[src/rtl/jstk_pkg.sv]
// Shared PmodJSTK definitions: responder state encoding, frame geometry and
// the byte layout of a 5-byte joystick report. The master-side decode uses
// the same byte indices.
package jstk_pkg;

  typedef enum logic [1:0] {
    IDLE  = 2'd0,
    SHIFT = 2'd1,
    DONE  = 2'd2
  } jstk_state_e;

  localparam int JSTK_NUM_BYTES   = 5;
  localparam int JSTK_LED_CMD_BIT = 7;

  // Position of each field within the frame, byte 0 transmitted first.
  localparam int BYTE_YLO = 0;
  localparam int BYTE_YHI = 1;
  localparam int BYTE_XLO = 2;
  localparam int BYTE_XHI = 3;
  localparam int BYTE_BTN = 4;

  localparam int JSTK_FRAME_W = 8 * JSTK_NUM_BYTES;

  // Build the report frame; byte 0 lands in the top byte so it shifts out first.
  function automatic logic [JSTK_FRAME_W-1:0] jstk_frame(
    input logic [9:0] posx,
    input logic [9:0] posy,
    input logic [2:0] btn
  );
    logic [7:0]              b [JSTK_NUM_BYTES];
    logic [JSTK_FRAME_W-1:0] f;
    b[BYTE_YLO] = posy[7:0];
    b[BYTE_YHI] = {6'b0, posy[9:8]};
    b[BYTE_XLO] = posx[7:0];
    b[BYTE_XHI] = {6'b0, posx[9:8]};
    b[BYTE_BTN] = {5'b0, btn};
    f = '0;
    for (int i = 0; i < JSTK_NUM_BYTES; i++) begin
      f[8*(JSTK_NUM_BYTES-1-i) +: 8] = b[i];
    end
    return f;
  endfunction

endpackage

[src/rtl/spi_pin_sync.sv]
// Multi-flop synchronizer for one asynchronous SPI pin, with single-cycle
// rise/fall pulses derived from the synchronized level.
module spi_pin_sync #(
  parameter int   STAGES  = 2,
  parameter logic RST_VAL = 1'b0
) (
  input  logic clk,
  input  logic rst_n,
  input  logic din,
  output logic level,
  output logic rise,
  output logic fall
);

  logic [STAGES-1:0] chain;
  logic              prev;

  // Shift the pin through the synchronizer and keep one extra flop for edges.
  // NOTE: sequential state uses <= so every flop samples pre-edge values.
  always_ff @(posedge clk or negedge rst_n) begin
    if (!rst_n) begin
      chain <= {STAGES{RST_VAL}};
      prev  <= RST_VAL;
    end else begin
      chain <= {chain[STAGES-2:0], din};
      prev  <= chain[STAGES-1];
    end
  end

  assign level = chain[STAGES-1];
  assign rise  = level & ~prev;
  assign fall  = ~level & prev;

endmodule

[src/rtl/pmodjstk_responder.sv]
// PmodJSTK emulator: SPI mode-0 slave that streams a snapshot of X/Y/button
// data each frame and latches the master's command byte (LED control) when
// a complete frame closes.
module pmodjstk_responder
  import jstk_pkg::*;
#(
  parameter int SYNC_STAGES = 2,
  parameter int NUM_BYTES   = JSTK_NUM_BYTES
) (
  input  logic       CLK,
  input  logic       RST,
  input  logic       SS,
  input  logic       SCLK,
  input  logic       MOSI,
  input  logic [9:0] POSX,
  input  logic [9:0] POSY,
  input  logic [2:0] BTN,
  output logic       MISO,
  output logic       MISO_OE,
  output logic [1:0] LED,
  output logic [7:0] CMD_BYTE,
  output logic       FRAME_DONE,
  output logic       BUSY
);

  localparam int BCW = $clog2(NUM_BYTES + 1);

  logic ss_rise, ss_fall, ss_lvl_unused;
  logic sclk_rise, sclk_fall, sclk_lvl_unused;
  logic mosi_lvl, mosi_rise_unused, mosi_fall_unused;

  // SS idles high, so its synchronizer resets high to avoid a false fall.
  spi_pin_sync #(.STAGES(SYNC_STAGES), .RST_VAL(1'b1)) u_ss_sync (
    .clk(CLK), .rst_n(RST), .din(SS),
    .level(ss_lvl_unused), .rise(ss_rise), .fall(ss_fall)
  );

  spi_pin_sync #(.STAGES(SYNC_STAGES), .RST_VAL(1'b0)) u_sclk_sync (
    .clk(CLK), .rst_n(RST), .din(SCLK),
    .level(sclk_lvl_unused), .rise(sclk_rise), .fall(sclk_fall)
  );

  // MOSI passes the same depth as SCLK so it lines up with the detected rise.
  spi_pin_sync #(.STAGES(SYNC_STAGES), .RST_VAL(1'b0)) u_mosi_sync (
    .clk(CLK), .rst_n(RST), .din(MOSI),
    .level(mosi_lvl), .rise(mosi_rise_unused), .fall(mosi_fall_unused)
  );

  jstk_state_e             state;
  logic [JSTK_FRAME_W-1:0] tx_sr;
  logic [7:0]              rx_sr;
  logic [7:0]              cmd_pending;
  logic [2:0]              bit_cnt;
  logic [BCW-1:0]          byte_cnt;
  logic [JSTK_FRAME_W-1:0] frame;
  logic [7:0]              rx_next;

  assign frame   = jstk_frame(POSX, POSY, BTN);
  assign rx_next = {rx_sr[6:0], mosi_lvl};

  // Frame FSM: snapshot on SS fall, shift on SCLK edges, commit on SS rise.
  // NOTE: every register, data paths included, is reset so a mid-frame reset leaves no stale bits.
  always_ff @(posedge CLK or negedge RST) begin
    if (!RST) begin
      state       <= IDLE;
      tx_sr       <= '0;
      rx_sr       <= '0;
      cmd_pending <= '0;
      bit_cnt     <= '0;
      byte_cnt    <= '0;
      MISO        <= 1'b0;
      MISO_OE     <= 1'b0;
      LED         <= '0;
      CMD_BYTE    <= '0;
      FRAME_DONE  <= 1'b0;
      BUSY        <= 1'b0;
    end else begin
      FRAME_DONE <= 1'b0;
      case (state)
        IDLE: begin
          MISO    <= 1'b0;
          MISO_OE <= 1'b0;
          BUSY    <= 1'b0;
          if (ss_fall) begin
            tx_sr    <= frame;
            MISO     <= frame[JSTK_FRAME_W-1];
            MISO_OE  <= 1'b1;
            BUSY     <= 1'b1;
            bit_cnt  <= '0;
            byte_cnt <= '0;
            state    <= SHIFT;
          end
        end
        SHIFT: begin
          if (ss_rise) begin
            // Incomplete frame: drop it without touching LED/CMD_BYTE.
            MISO    <= 1'b0;
            MISO_OE <= 1'b0;
            BUSY    <= 1'b0;
            state   <= IDLE;
          end else if (sclk_rise) begin
            rx_sr   <= rx_next;
            bit_cnt <= bit_cnt + 3'd1;
            if (bit_cnt == 3'd7) begin
              byte_cnt <= byte_cnt + 1'b1;
              if (byte_cnt == '0) cmd_pending <= rx_next;
              if (byte_cnt == BCW'(NUM_BYTES - 1)) begin
                MISO  <= 1'b0;
                state <= DONE;
              end
            end
          end else if (sclk_fall) begin
            tx_sr <= {tx_sr[JSTK_FRAME_W-2:0], 1'b0};
            MISO  <= tx_sr[JSTK_FRAME_W-2];
          end
        end
        DONE: begin
          MISO <= 1'b0;
          if (ss_rise) begin
            CMD_BYTE <= cmd_pending;
            if (cmd_pending[JSTK_LED_CMD_BIT]) LED <= cmd_pending[1:0];
            FRAME_DONE <= 1'b1;
            MISO_OE    <= 1'b0;
            BUSY       <= 1'b0;
            state      <= IDLE;
          end
        end
        default: state <= IDLE;
      endcase
    end
  end

endmodule

[config.mk]
export PLATFORM = ihp-sg13g2
export DESIGN_NAME = pmodjstk_responder
export DESIGN_NICKNAME = d
export VERILOG_FILES = /design/src/rtl/jstk_pkg.sv /design/src/rtl/spi_pin_sync.sv /design/src/rtl/pmodjstk_responder.sv
export SDC_FILE = /design/constraint.sdc
export NUM_CORES = 1
export LEC_CHECK = 0
export ABC_AREA = 1
export BUFFER_PORTS_ARGS = -buffer_cell sg13g2_buf_2
export CORE_ASPECT_RATIO = 0.8
export CORE_MARGIN = 24
export CORE_UTILIZATION = 52
export DETAILED_ROUTE_END_ITERATION = 10
export GPL_TIMING_DRIVEN = 1
export PLACE_DENSITY = 0.78
export SLEW_MARGIN = 20
export SYNTH_ARGS = -nofsm -noshare
export SYNTH_HDL_FRONTEND = slang
export SYNTH_SLANG_ARGS = --single-unit
export TNS_END_PERCENT = 1
[constraint.sdc]
create_clock -name CLK -period 0.95 [get_ports CLK]
set_input_delay 0.0475 -clock CLK [delete_from_list [all_inputs] [get_ports CLK]]
set_output_delay 0.0475 -clock CLK [all_outputs]
set_load 0.02 [all_outputs]
# Word-level counts from Yosys, hierarchy flattened
# Index checks and enable logic that the tools add are counted.
totals:
  out_inout_bits: 14
  word_cells: 93
  ff_bits: 83
op_classes:
  eq_ne: 18
  bitwise_logic: 9
  n_addsub: 2
  reduce_logical: 16
  n_mux: 32
op_table:
  columns: ["operator", "count"]
  rows:
  - ["two-way mux 39 bit", 4]
  - ["case mux 39 bit (2 select lines)", 1]
  - ["AND reduction 5 bit", 4]
  - ["two-way mux 3 bit", 6]
  - ["!= test 2 bit (second input constant)", 7]
  - ["two-way mux 2 bit", 6]
  - ["!= test 4 bit (second input constant)", 3]
  - ["case mux 3 bit (2 select lines)", 2]
  - ["two-way mux 1 bit", 10]
  - ["!= test 3 bit (second input constant)", 3]
  - ["AND reduction 4 bit", 2]
  - ["adder 3 x 1 -> 3 bit (second input constant)", 2]
  - ["== test 3 bit (second input constant)", 2]
  - ["case mux 2 bit (3 select lines)", 1]
  - ["AND reduction 3 bit", 2]
  - ["NOT 1 bit", 5]
  - ["bitwise AND 1 bit", 4]
  - ["AND reduction 2 bit", 2]
  - ["nonzero test 2 bit", 2]
  - ["logical NOT 3 bit", 1]
  - ["case mux 1 bit (3 select lines)", 1]
  - ["nonzero test 3 bit", 1]
  - ["== test 2 x 1 -> 1 bit (second input constant)", 1]
  - ["== test 2 bit (second input constant)", 1]
  - ["4 further kinds", 4]

# Depth between registers and ports, before layout
# Gate-level depths: netlist (run 1).
depth:
  ltp_word: 6
  ltp_mapped: 9
  mapped_depth_nobuf: 8

# Modules after synthesis
# Synthesis (run 1) repeated with hierarchy kept, for this count alone.
hier_totals:
  cells_unflattened: 400
  area_unflattened_um2: 6691.5
modules_own_cells:
  columns: ["mod", "n_inst", "area_each_um2", "cells_per_inst", "seq_area_each_um2"]
  rows:
  - ["pmodjstk_responder", 1, 6132.7, 378, 3674.2]
  - ["spi_pin_sync (u_mosi_sync ...)", 2, 183.3, 7, 147.0]
  - ["spi_pin_sync (u_ss_sync)", 1, 192.3, 8, 147.0]

# Least setup slack after synthesis (run 1)
# Ideal clock, no wire load.
synth_path:
  path_type: "reg-to-reg"
  start: "register state[1]"
  end: "register tx_sr[25]"
  path_slack_ns: -0.030
  setup_time_ns: 0.123
  n_path_buf: 3
  arrival_time_ns: 0.857
  path_stages_with_launch: 10
  required_time_ns: 0.827
  cell_sequence: "dfrbpq_1 > inv_1 > nand2_2 > nor2_2 > inv_1 > o21ai_1 > buf_2 > buf_8 > buf_8 > a21oi_1"
synth_via:
  elab_chain_cells: 3
  elab_cells_between_ends: 9
synth_lines:
  columns: ["element", "line", "source"]
  rows:
  - ["start: declaration", "pmodjstk_responder.sv:49", "jstk_state_e state;"]
  - ["start signal: assignment", "pmodjstk_responder.sv:65", "state <= IDLE;"]
  - ["start signal: assignment", "pmodjstk_responder.sv:91", "state <= SHIFT;"]
  - ["start signal: assignment", "pmodjstk_responder.sv:100", "state <= IDLE;"]
  - ["== test 2 x 1 -> 1 bit or logical NOT 2 bit (tied branches)", "pmodjstk_responder.sv:79", "case (state)"]
  - ["!= test 2 bit (no line) or nonzero test 2 bit (tied branches)", null, null]
  - ["AND reduction 5 bit (no line)", null, null]
  - ["end signal: assignment", "pmodjstk_responder.sv:85", "tx_sr <= frame;"]
  - ["end signal: assignment", "pmodjstk_responder.sv:113", "tx_sr <= {tx_sr[JSTK_FRAME_W-2:0], 1'b0};"]
  - ["end: declaration", "pmodjstk_responder.sv:50", "logic [JSTK_FRAME_W-1:0] tx_sr;"]
# Several ways; a longest one is shown, not always the timed one.
# A chain may end at the register's enable or synchronous reset.

# Final worst setup path (run 1)
layout_path:
  start: "register state[1]"
  end: "register tx_sr[15]"
# Same word-level chain as after synthesis.

==> impl_results.rst, run 1 <==
.. list-table::
   :header-rows: 1

   * - Metric
     - Value
   * - Outcome
     - finished with violations
   * - Violations in the final reports
     - max-fanout violations, negative setup slack
   * - Detail Route Metal4 WL
     - ~450 µm
   * - Flop-to-flop setup slack
     - -0.15 ns
   * - Data required time of the worst path
     - approximately 1.2 ns
   * - Initial antenna violation count
     - 0
   * - Worst slew slack as a fraction of its limit
     - about nine tenths
   * - YS warnings
     - 1
   * - Final-report max-slew violation count
     - 0
   * - Setup skew after layout
     - 0.00596 ns
   * - Critical-path top delay cell
     - dfrbpq_2
   * - Combinational share of power
     - 14.2%
   * - Count of antenna-violating nets left after detailed routing
     - 0
   * - R2r worst-path depth
     - 9
   * - Number of top-level design ports
     - between 40 and 50
   * - Smallest setup slack after layout
     - -0.154 ns
   * - Fmax
     - around 900 MHz
   * - Most frequently used cell type in the post-synthesis netlist
     - dfrbpq_1
   * - Reported leakage power
     - approximately 280 nW
   * - Number of iterations in the first detailed-routing pass
     - 4
   * - Share of the core filled with cells
     - a little under three quarters
   * - Data arrival, critical path
     - 1.30 ns
   * - Core region area
     - 11800 µm²
   * - TritonCTS clock tree
     - done
   * - Power per cell area
     - around 1100 nW/µm²
   * - Starting density of the core
     - between 50% and 60%
   * - FF-to-FF Start
     - state[1]
   * - Total Negative Setup Slacks
     - -4.44 ns
   * - Switching part of the total power
     - between 10% and 20%
   * - Most frequently used flop master after synthesis
     - dfrbpq_1
   * - Flops & latches, synth
     - 83
   * - Fin crit share
     - 116%
   * - Total die area
     - between 20000 and 30000 µm²
   * - Nets
     - between 500 and 600
   * - Root buffer cell
     - buf_4
   * - Number of H-tree branching levels
     - 4
   * - Hold Crit Start
     - SCLK
   * - # rows
     - 25
   * - Chip Width
     - roughly 170 µm
   * - Cell area after synthesis
     - roughly 6500 µm²
   * - Psw
     - roughly 0.0019 W
   * - Detailed-route wire length per cell
     - about 22 µm
   * - Tap cell count
     - 0
   * - Total length of routed wires
     - approximately 12000 µm
   * - End point of the worst hold path
     - u_sclk_sync.chain[0]
   * - Area fraction of the dominant cell type after synthesis
     - a little over 60%
   * - Post-synth net total
     - between 400 and 500
   * - Global-route wire length before repair
     - around 19000 µm
   * - Fraction of final layout cells sized beyond drive strength 1
     - around a fifth
   * - Nature of the critical path startpoint
     - flop
   * - Synthesis-to-finish area growth
     - 29.0%
   * - Final Hold Fails
     - 0
   * - Total internal power
     - 0.00755 W
   * - Vias after detailed routing
     - ~3100
   * - Min Clock Period, post-route
     - 1.10 ns
   * - Number of global-route vias before repair
     - 3087
   * - Synth area leader
     - dfrbpq_1
   * - Ranking of synthesized cells by area
     - dfrbpq_1 62%, o21ai_1 10%, nand2_1 7.6%, inv_1 4.9%, nand3_1 3.0%
   * - Antenna cells
     - 0
   * - Iter 0 DRT Violations
     - between 200 and 300
   * - Top cell types by occurrence after synthesis
     - 83 x dfrbpq_1, 75 x o21ai_1, 69 x nand2_1
   * - Clk network pwr share
     - a little under a quarter
   * - Fillers
     - between 500 and 600
   * - Clock Latency Late Sink
     - ~0.33 ns
   * - Crit-path cells
     - buf_2 > nor2_1 > nand2_2 > o21ai_1 > buf_2 > buf_8 > buf_2 > nand3_1 > o21ai_1
   * - Worst min-delay path class
     - input port to flop
   * - Post-detailed-route via-to-cell ratio
     - between 5 and 6
   * - Total setup violations reported at the end of the flow
     - 53
   * - Total global-route track usage
     - around 6.4%
   * - Number of cells on the worst hold path
     - 2
   * - Type of destination of the critical path
     - flop
   * - Tightest Pin Transition
     - between 0.2 and 0.25 ns
   * - Mapped Cells
     - ~380
   * - Portion of total power attributed to sequential cells
     - between 60 and 70%
   * - Routability-driven placement congestion ratio
     - 0.484
   * - Setup Crit Path Kind
     - flop to flop
   * - Cell repeated most along the worst path
     - buf_2
   * - Unique masters post-synth
     - 19
   * - Largest stage delay, worst path
     - 0.19 ns
   * - Drt drc
     - 0
   * - Peak supply drop
     - 0.0210 V
   * - CTS sink count
     - between 80 and 90
   * - Sum of routed wire segments on Metal2
     - ~6800 µm
   * - Unrepaired setup endpoints after global routing
     - yes
   * - Syn Area/Cell
     - around 17 µm²
   * - Clock edge transition at the registers on the reported setup and hold paths
     - around 0.040 ns
   * - Max-fanout violation count
     - 1
   * - Number of buffers added by the clock tree synthesis step
     - 17
   * - CTS Buffer Depth
     - 2
   * - Floorplan die height
     - ~150 µm
   * - Global route total overflow
     - 0
   * - Portion of the post-synthesis area used by sequential elements
     - between 60% and 70%
   * - Crit Path Max Fanout
     - 8
   * - Endpoint of the lowest-slack register-to-register path
     - tx_sr[15]
   * - Total Metal3 wirelength after detailed routing
     - roughly 4800 µm
   * - Port Buffers
     - 41
   * - Detail Placement HPWL
     - 7860 µm
   * - Max-cap violations
     - 0
   * - Maximum number of pins on one net before global-route repair
     - 17
## area by class of cell
class                           count  area, µm²  area share [%]
Clock buffer                       19        406            4.81
Clock inverter                     13       70.8           0.838
Inverter                           60        332            3.93
Multi-Input combinational cell    221       1940            23.0
Sequential cell                    83       4070            48.2
Timing Repair Buffer              145       1620            19.2
## state kept, by name, indices dropped and copies added (netlist names), 3 cells and up
name and count:
tx_sr 39, CMD_BYTE 8, cmd_pending 8, rx_sr 7, bit_cnt 3, byte_cnt 3
## routing by layer
layer | up-vias | share of wire (%) | GRT usage, %
Metal5 | - | 0 | 0
Metal4 | 0 | 3.7 | 0
Metal3 | 81 | 40 | 9.45
Metal1 | 1596 | - | -
Metal2 | 1422 | 56 | 17.3
## power by group through the flow
stage	sequential (W)	clock [W]	combinational, W
floorplan	0.00583	0	0.000754
CTS	0.00582	0.00229	0.00125
detailed placement	0.00588	0	0.00111
finish	0.00583	0.00225	0.00133
global route	0.00588	0.00243	0.00149
global placement	0.00585	0	0.00109
## cells by family (layout without fill, tap and decap cells)
group | after synthesis | in the layout | synth area share [%]
buffers and inverters | 79 | 237 | 8.67
and+or+nand+nor | 125 | 125 | 15.1
AOI/OAI and AO/OA | 90 | 90 | 12.5
DFF | 83 | 83 | 62.1
muxes | 6 | 6 | 1.66
## placed cells by master, fill, tap and decap left out
cell type,count
a21oi_1,15
buf_1,43
buf_2,61
buf_4,6
buf_8,27
dfrbpq_1,80
dfrbpq_2,3
dlygate4sd3_1,27
inv_1,70
inv_2,3
mux2_1,6
nand2_1,65
nand2_2,8
nand2b_1,3
nand3_1,22
nand4_1,2
nor2_1,14
nor2_2,5
nor2b_1,3
nor3_1,3
o21ai_1,75
## how the worst max path moves through the flow
stage          cells past startpoint     start  slack, ns   endpoint
2_1_floorplan                      9  state[1]     -0.005  tx_sr[25]
4_1_cts                           10  state[1]      -0.07  tx_sr[33]
3_3_place_gp                       9  state[1]       -0.1  tx_sr[36]
3_5_place_dp                       9  state[1]      -0.12  tx_sr[27]
5_1_grt                            9  state[1]      -0.21  tx_sr[30]
6_report                           9  state[1]      -0.15  tx_sr[15]
## worst max-delay path: cells and delay by family (launching register included)
kind,cells,cell delay (ns)
buffers and inverters,4,0.42
and+or+nand+nor,3,0.26
AOI/OAI and AO/OA,2,0.11
DFF,1,0.19
## through the flow
step | worst slack (ns) | power [W] | area (µm²) | std cells | hold slack (ns)
4_1_cts | -0.0675 | 0.00936 | 8390 | 540 | 0.162
3_3_place_gp | -0.0981 | 0.00694 | 7350 | 480 | 0.139
5_1_grt | -0.214 | 0.00980 | 8450 | 541 | 0.148
2_1_floorplan | -0.00454 | 0.00658 | 6550 | 383 | 0.0797
3_5_place_dp | -0.118 | 0.00699 | 7350 | 480 | 0.139
6_report | -0.154 | 0.00942 | 8450 | 541 | 0.173
## what timing repair did
| item | CTS | global route |
|---|---|---|
| endpoints found under the hold margin | 27 | 0 |
| setup buffers | 1 | 1 |
| resized for setup | 24 | 10 |
| hold buffers | 27 | 0 |
| setup endpoints to repair | 58 | 70 |
| pin swaps | 3 | 2 |
Power figures use the tool's default switching activity.
==> inputs of run 2 (changes only) <==
--- a/config.mk
+++ b/config.mk
@@ -9,10 +9,10 @@
 export BUFFER_PORTS_ARGS = -buffer_cell sg13g2_buf_2
 export CORE_ASPECT_RATIO = 0.8
 export CORE_MARGIN = 24
-export CORE_UTILIZATION = 52
+export CORE_UTILIZATION = 30
+export CTS_BUF_LIST = sg13g2_buf_4 sg13g2_buf_8 sg13g2_buf_16
 export DETAILED_ROUTE_END_ITERATION = 10
 export GPL_TIMING_DRIVEN = 1
-export PLACE_DENSITY = 0.78
 export SLEW_MARGIN = 20
 export SYNTH_ARGS = -nofsm -noshare
 export SYNTH_HDL_FRONTEND = slang
==> impl_results.rst, run 2 (same netlist as run 1, synthesis figures left out) <==
.. list-table::
   :header-rows: 1

   * - Metric
     - Value
   * - CTS sink count
     - 83 (unchanged)
   * - Setup Crit Path Kind
     - flop to flop (unchanged)
   * - Iter 0 DRT Violations
     - 120 (was 295)
   * - Port Buffers
     - 41 (unchanged)
   * - Count of antenna-violating nets left after detailed routing
     - 0 (unchanged)
   * - Number of cells on the worst hold path
     - 5 (was 2)
   * - Floorplan die height
     - 180 µm (was 148 µm)
   * - Detailed-route wire length per cell
     - 21.4 µm (was 22.3 µm)
   * - Hold Crit Start
     - POSX[7] (was SCLK)
   * - Combinational share of power
     - 12.3% (was 14.2%)
   * - CTS Buffer Depth
     - 2 (unchanged)
   * - Smallest hold slack
     - 0.00996 ns (was 0.173 ns)
   * - Drt drc
     - 0 (unchanged)
   * - Outcome
     - finished with violations (unchanged)
   * - FF-to-FF Start
     - state[1] (unchanged)
   * - Number of global-route vias before repair
     - 2923 (was 3087)
   * - Violations in the final reports
     - max-fanout violations, negative setup slack (unchanged)
   * - Smallest setup slack after layout
     - -0.114 ns (was -0.154 ns)
   * - Post-detailed-route via-to-cell ratio
     - 5.46 (was 5.73)
   * - Clock edge transition at the registers on the reported setup and hold paths
     - 0.03 ns (was 0.04 ns)
   * - Min Clock Period, post-route
     - 1.06 ns (was 1.10 ns)
   * - Worst min-delay path class
     - input port to flop (unchanged)
   * - Psw
     - 0.00203 W (was 0.00187 W)
   * - Commonest cells after routing, fill and taps aside
     - 81 x dfrbpq_1, 75 x o21ai_1, 70 x inv_1 (was 80 x dfrbpq_1, 75 x o21ai_1, 70 x inv_1)
   * - Tightest Pin Transition
     - 0.228 ns (was 0.213 ns)
   * - Peak supply drop
     - 0.00702 V (was 0.0210 V)
   * - Synthesis-to-finish area growth
     - 32.0% (was 29.0%)
   * - Type of destination of the critical path
     - flop (unchanged)
   * - Clk network pwr share
     - 33.8% (was 23.9%)
   * - Worst slew slack as a fraction of its limit
     - 90.9% (was 91.5%)
   * - Total setup violations reported at the end of the flow
     - 49 (was 53)
   * - Endpoint of the lowest-slack register-to-register path
     - tx_sr[3] (was tx_sr[15])
   * - Setup skew after layout
     - 0.0103 ns (was 0.00596 ns)
   * - R2r worst-path depth
     - 10 (was 9)
   * - Switching part of the total power
     - 18.7% (was 19.8%)
   * - Nature of the critical path startpoint
     - flop (unchanged)
   * - Total internal power
     - 0.00881 W (was 0.00755 W)
   * - Starting density of the core
     - 30.9% (was 55.3%)
   * - Maximum number of pins on one net before global-route repair
     - 17 (unchanged)
   * - Final Hold Fails
     - 0 (unchanged)
   * - TritonCTS clock tree
     - done (unchanged)
   * - Root buffer cell
     - buf_8 (was buf_4)
   * - Initial antenna violation count
     - 0 (unchanged)
   * - Vias after detailed routing
     - 2827 (was 3099)
   * - Register name with the most flops
     - tx_sr (unchanged)
   * - Fillers
     - 1280 (was 503)
   * - Reported leakage power
     - 853 nW (was 281 nW)
   * - Chip Width
     - 213 µm (was 173 µm)
   * - Data arrival, critical path
     - 1.22 ns (was 1.30 ns)
   * - Tap cell count
     - 0 (unchanged)
   * - Fmax
     - 940 MHz (was 906 MHz)
   * - Clock Latency Late Sink
     - 0.29 ns (was 0.33 ns)
   * - Number of buffers added by the clock tree synthesis step
     - 17 (unchanged)
   * - Final-report max-slew violation count
     - 0 (unchanged)
   * - Max-fanout violation count
     - 1 (unchanged)
   * - Routability-driven placement congestion ratio
     - 0.472 (was 0.484)
   * - Total die area
     - 38400 µm² (was 25700 µm²)
   * - Leading cell type in the layout, fill and taps excluded
     - dfrbpq_1 (unchanged)
   * - Fraction of final layout cells sized beyond drive strength 1
     - 22.4% (was 20.9%)
   * - Total global-route track usage
     - 4.02% (was 6.43%)
   * - Core region area
     - 21200 µm² (was 11800 µm²)
   * - Setup slack at placement
     - -0.113 ns (was -0.118 ns)
   * - Antenna cells
     - 0 (unchanged)
   * - Flop-to-flop setup slack
     - -0.11 ns (was -0.15 ns)
   * - End point of the worst hold path
     - tx_sr[23] (was u_sclk_sync.chain[0])
   * - Number of iterations in the first detailed-routing pass
     - 4 (unchanged)
   * - Detail Placement HPWL
     - 8520 µm (was 7860 µm)
   * - Number of H-tree branching levels
     - 4 (unchanged)
   * - Max-cap violations
     - 0 (unchanged)
   * - Crit Path Max Fanout
     - 8 (unchanged)
   * - Number of top-level design ports
     - 42 (unchanged)
   * - Fin crit share
     - 112% (was 116%)
   * - Largest registers in the final layout
     - tx_sr: 39 flops, CMD_BYTE: 8 flops, cmd_pending: 8 flops (unchanged)
   * - Nets
     - 535 (was 556)
   * - Portion of total power attributed to sequential cells
     - 53.8% (was 61.9%)
   * - Data required time of the worst path
     - 1.10 ns (was 1.15 ns)
   * - # rows
     - 34 (was 25)
   * - Global route total overflow
     - 0 (unchanged)
   * - Power per cell area
     - 1250 nW/µm² (was 1110 nW/µm²)
   * - Total length of routed wires
     - 11100 µm (was 12100 µm)
   * - Unrepaired setup endpoints after global routing
     - yes (unchanged)
   * - Global-route wire length before repair
     - 17900 µm (was 19000 µm)
   * - Number of flip-flops under the largest register name
     - 39 (unchanged)
run 2: cell count changes in the layout (fill, tap and decap cells not counted), sizes merged:
cell,change
buf,-5
dlygate4sd3,-18
run 2: timing repair:
item,4_1_cts,5_1_grt
pin swaps,2,2
setup buffers,0,1
endpoints found under the setup margin,65,67
hold buffers,9,0
endpoints found under the hold margin,9,0
resized for setup,4,25
run 2: area by class of cell:
cell class,instances,area [µm²],share of cell area (%)
inverter,60,332,3.84
clock buffer,17,749,8.67
sequential,83,4070,47.1
timing repair buffer,124,1460,16.9
multi-input combinational,221,1960,22.6
clock inverter,13,70.8,0.819
run 2: critical path, stage by stage, from the launching register on:
cell	delay [ns]
dfrbpq_2	0.19
inv_2	0.03
nand2_2	0.06
nor2_2	0.07
inv_2	0.03
o21ai_1	0.12
buf_8	0.13
buf_16	0.08
buf_8	0.07
nand3_1	0.08
o21ai_1	0.06
run 2: power by group through the flow:
stage / combinational, W / sequential [W] / clock, W
after floorplan: 0.000754 / 0.00583 / 0
after global placement: 0.00118 / 0.00586 / 0
after detailed placement: 0.00122 / 0.00588 / 0
after CTS: 0.00127 / 0.00583 / 0.00372
after global routing: 0.00152 / 0.00588 / 0.00387
final: 0.00134 / 0.00583 / 0.00367
run 2: routing by layer:
layer | wire length, µm | share of wire, % | track usage, % | up-vias
Metal5 | 18 | 0.16 | 0 | -
Metal4 | 144 | 1.3 | 0 | 3
Metal3 | 4620 | 42 | 6.10 | 43
Metal2 | 6300 | 57 | 10.4 | 1225
Metal1 | - | - | - | 1556
run 2: worst max path at each step:
stage          startpoint        end  slack (ns)  depth (start not counted)
2_1_floorplan    state[1]  tx_sr[25]      -0.005                          9
3_3_place_gp     state[1]  tx_sr[11]       -0.05                          7
3_5_place_dp     state[1]   tx_sr[1]       -0.11                          9
4_1_cts          state[1]   tx_sr[3]       -0.14                         10
5_1_grt          state[1]   tx_sr[3]       -0.21                         10
6_report         state[1]   tx_sr[3]       -0.11                         10
run 2: per-stage QoR:
stage / utilization (%) / power [W] / cell area (µm²) / cells / setup TNS (ns)
final: 40.7 / 0.0108 / 8640 / 518 / -2.48
after global routing: 40.7 / 0.0113 / 8640 / 518 / -7.65
after CTS: 40.0 / 0.0108 / 8480 / 517 / -4.66
after detailed placement: 35.3 / 0.00710 / 7500 / 478 / -3.02
after global placement: 35.3 / 0.00703 / 7500 / 478 / -1.46
after floorplan: - / 0.00658 / 6550 / 383 / -0.0654
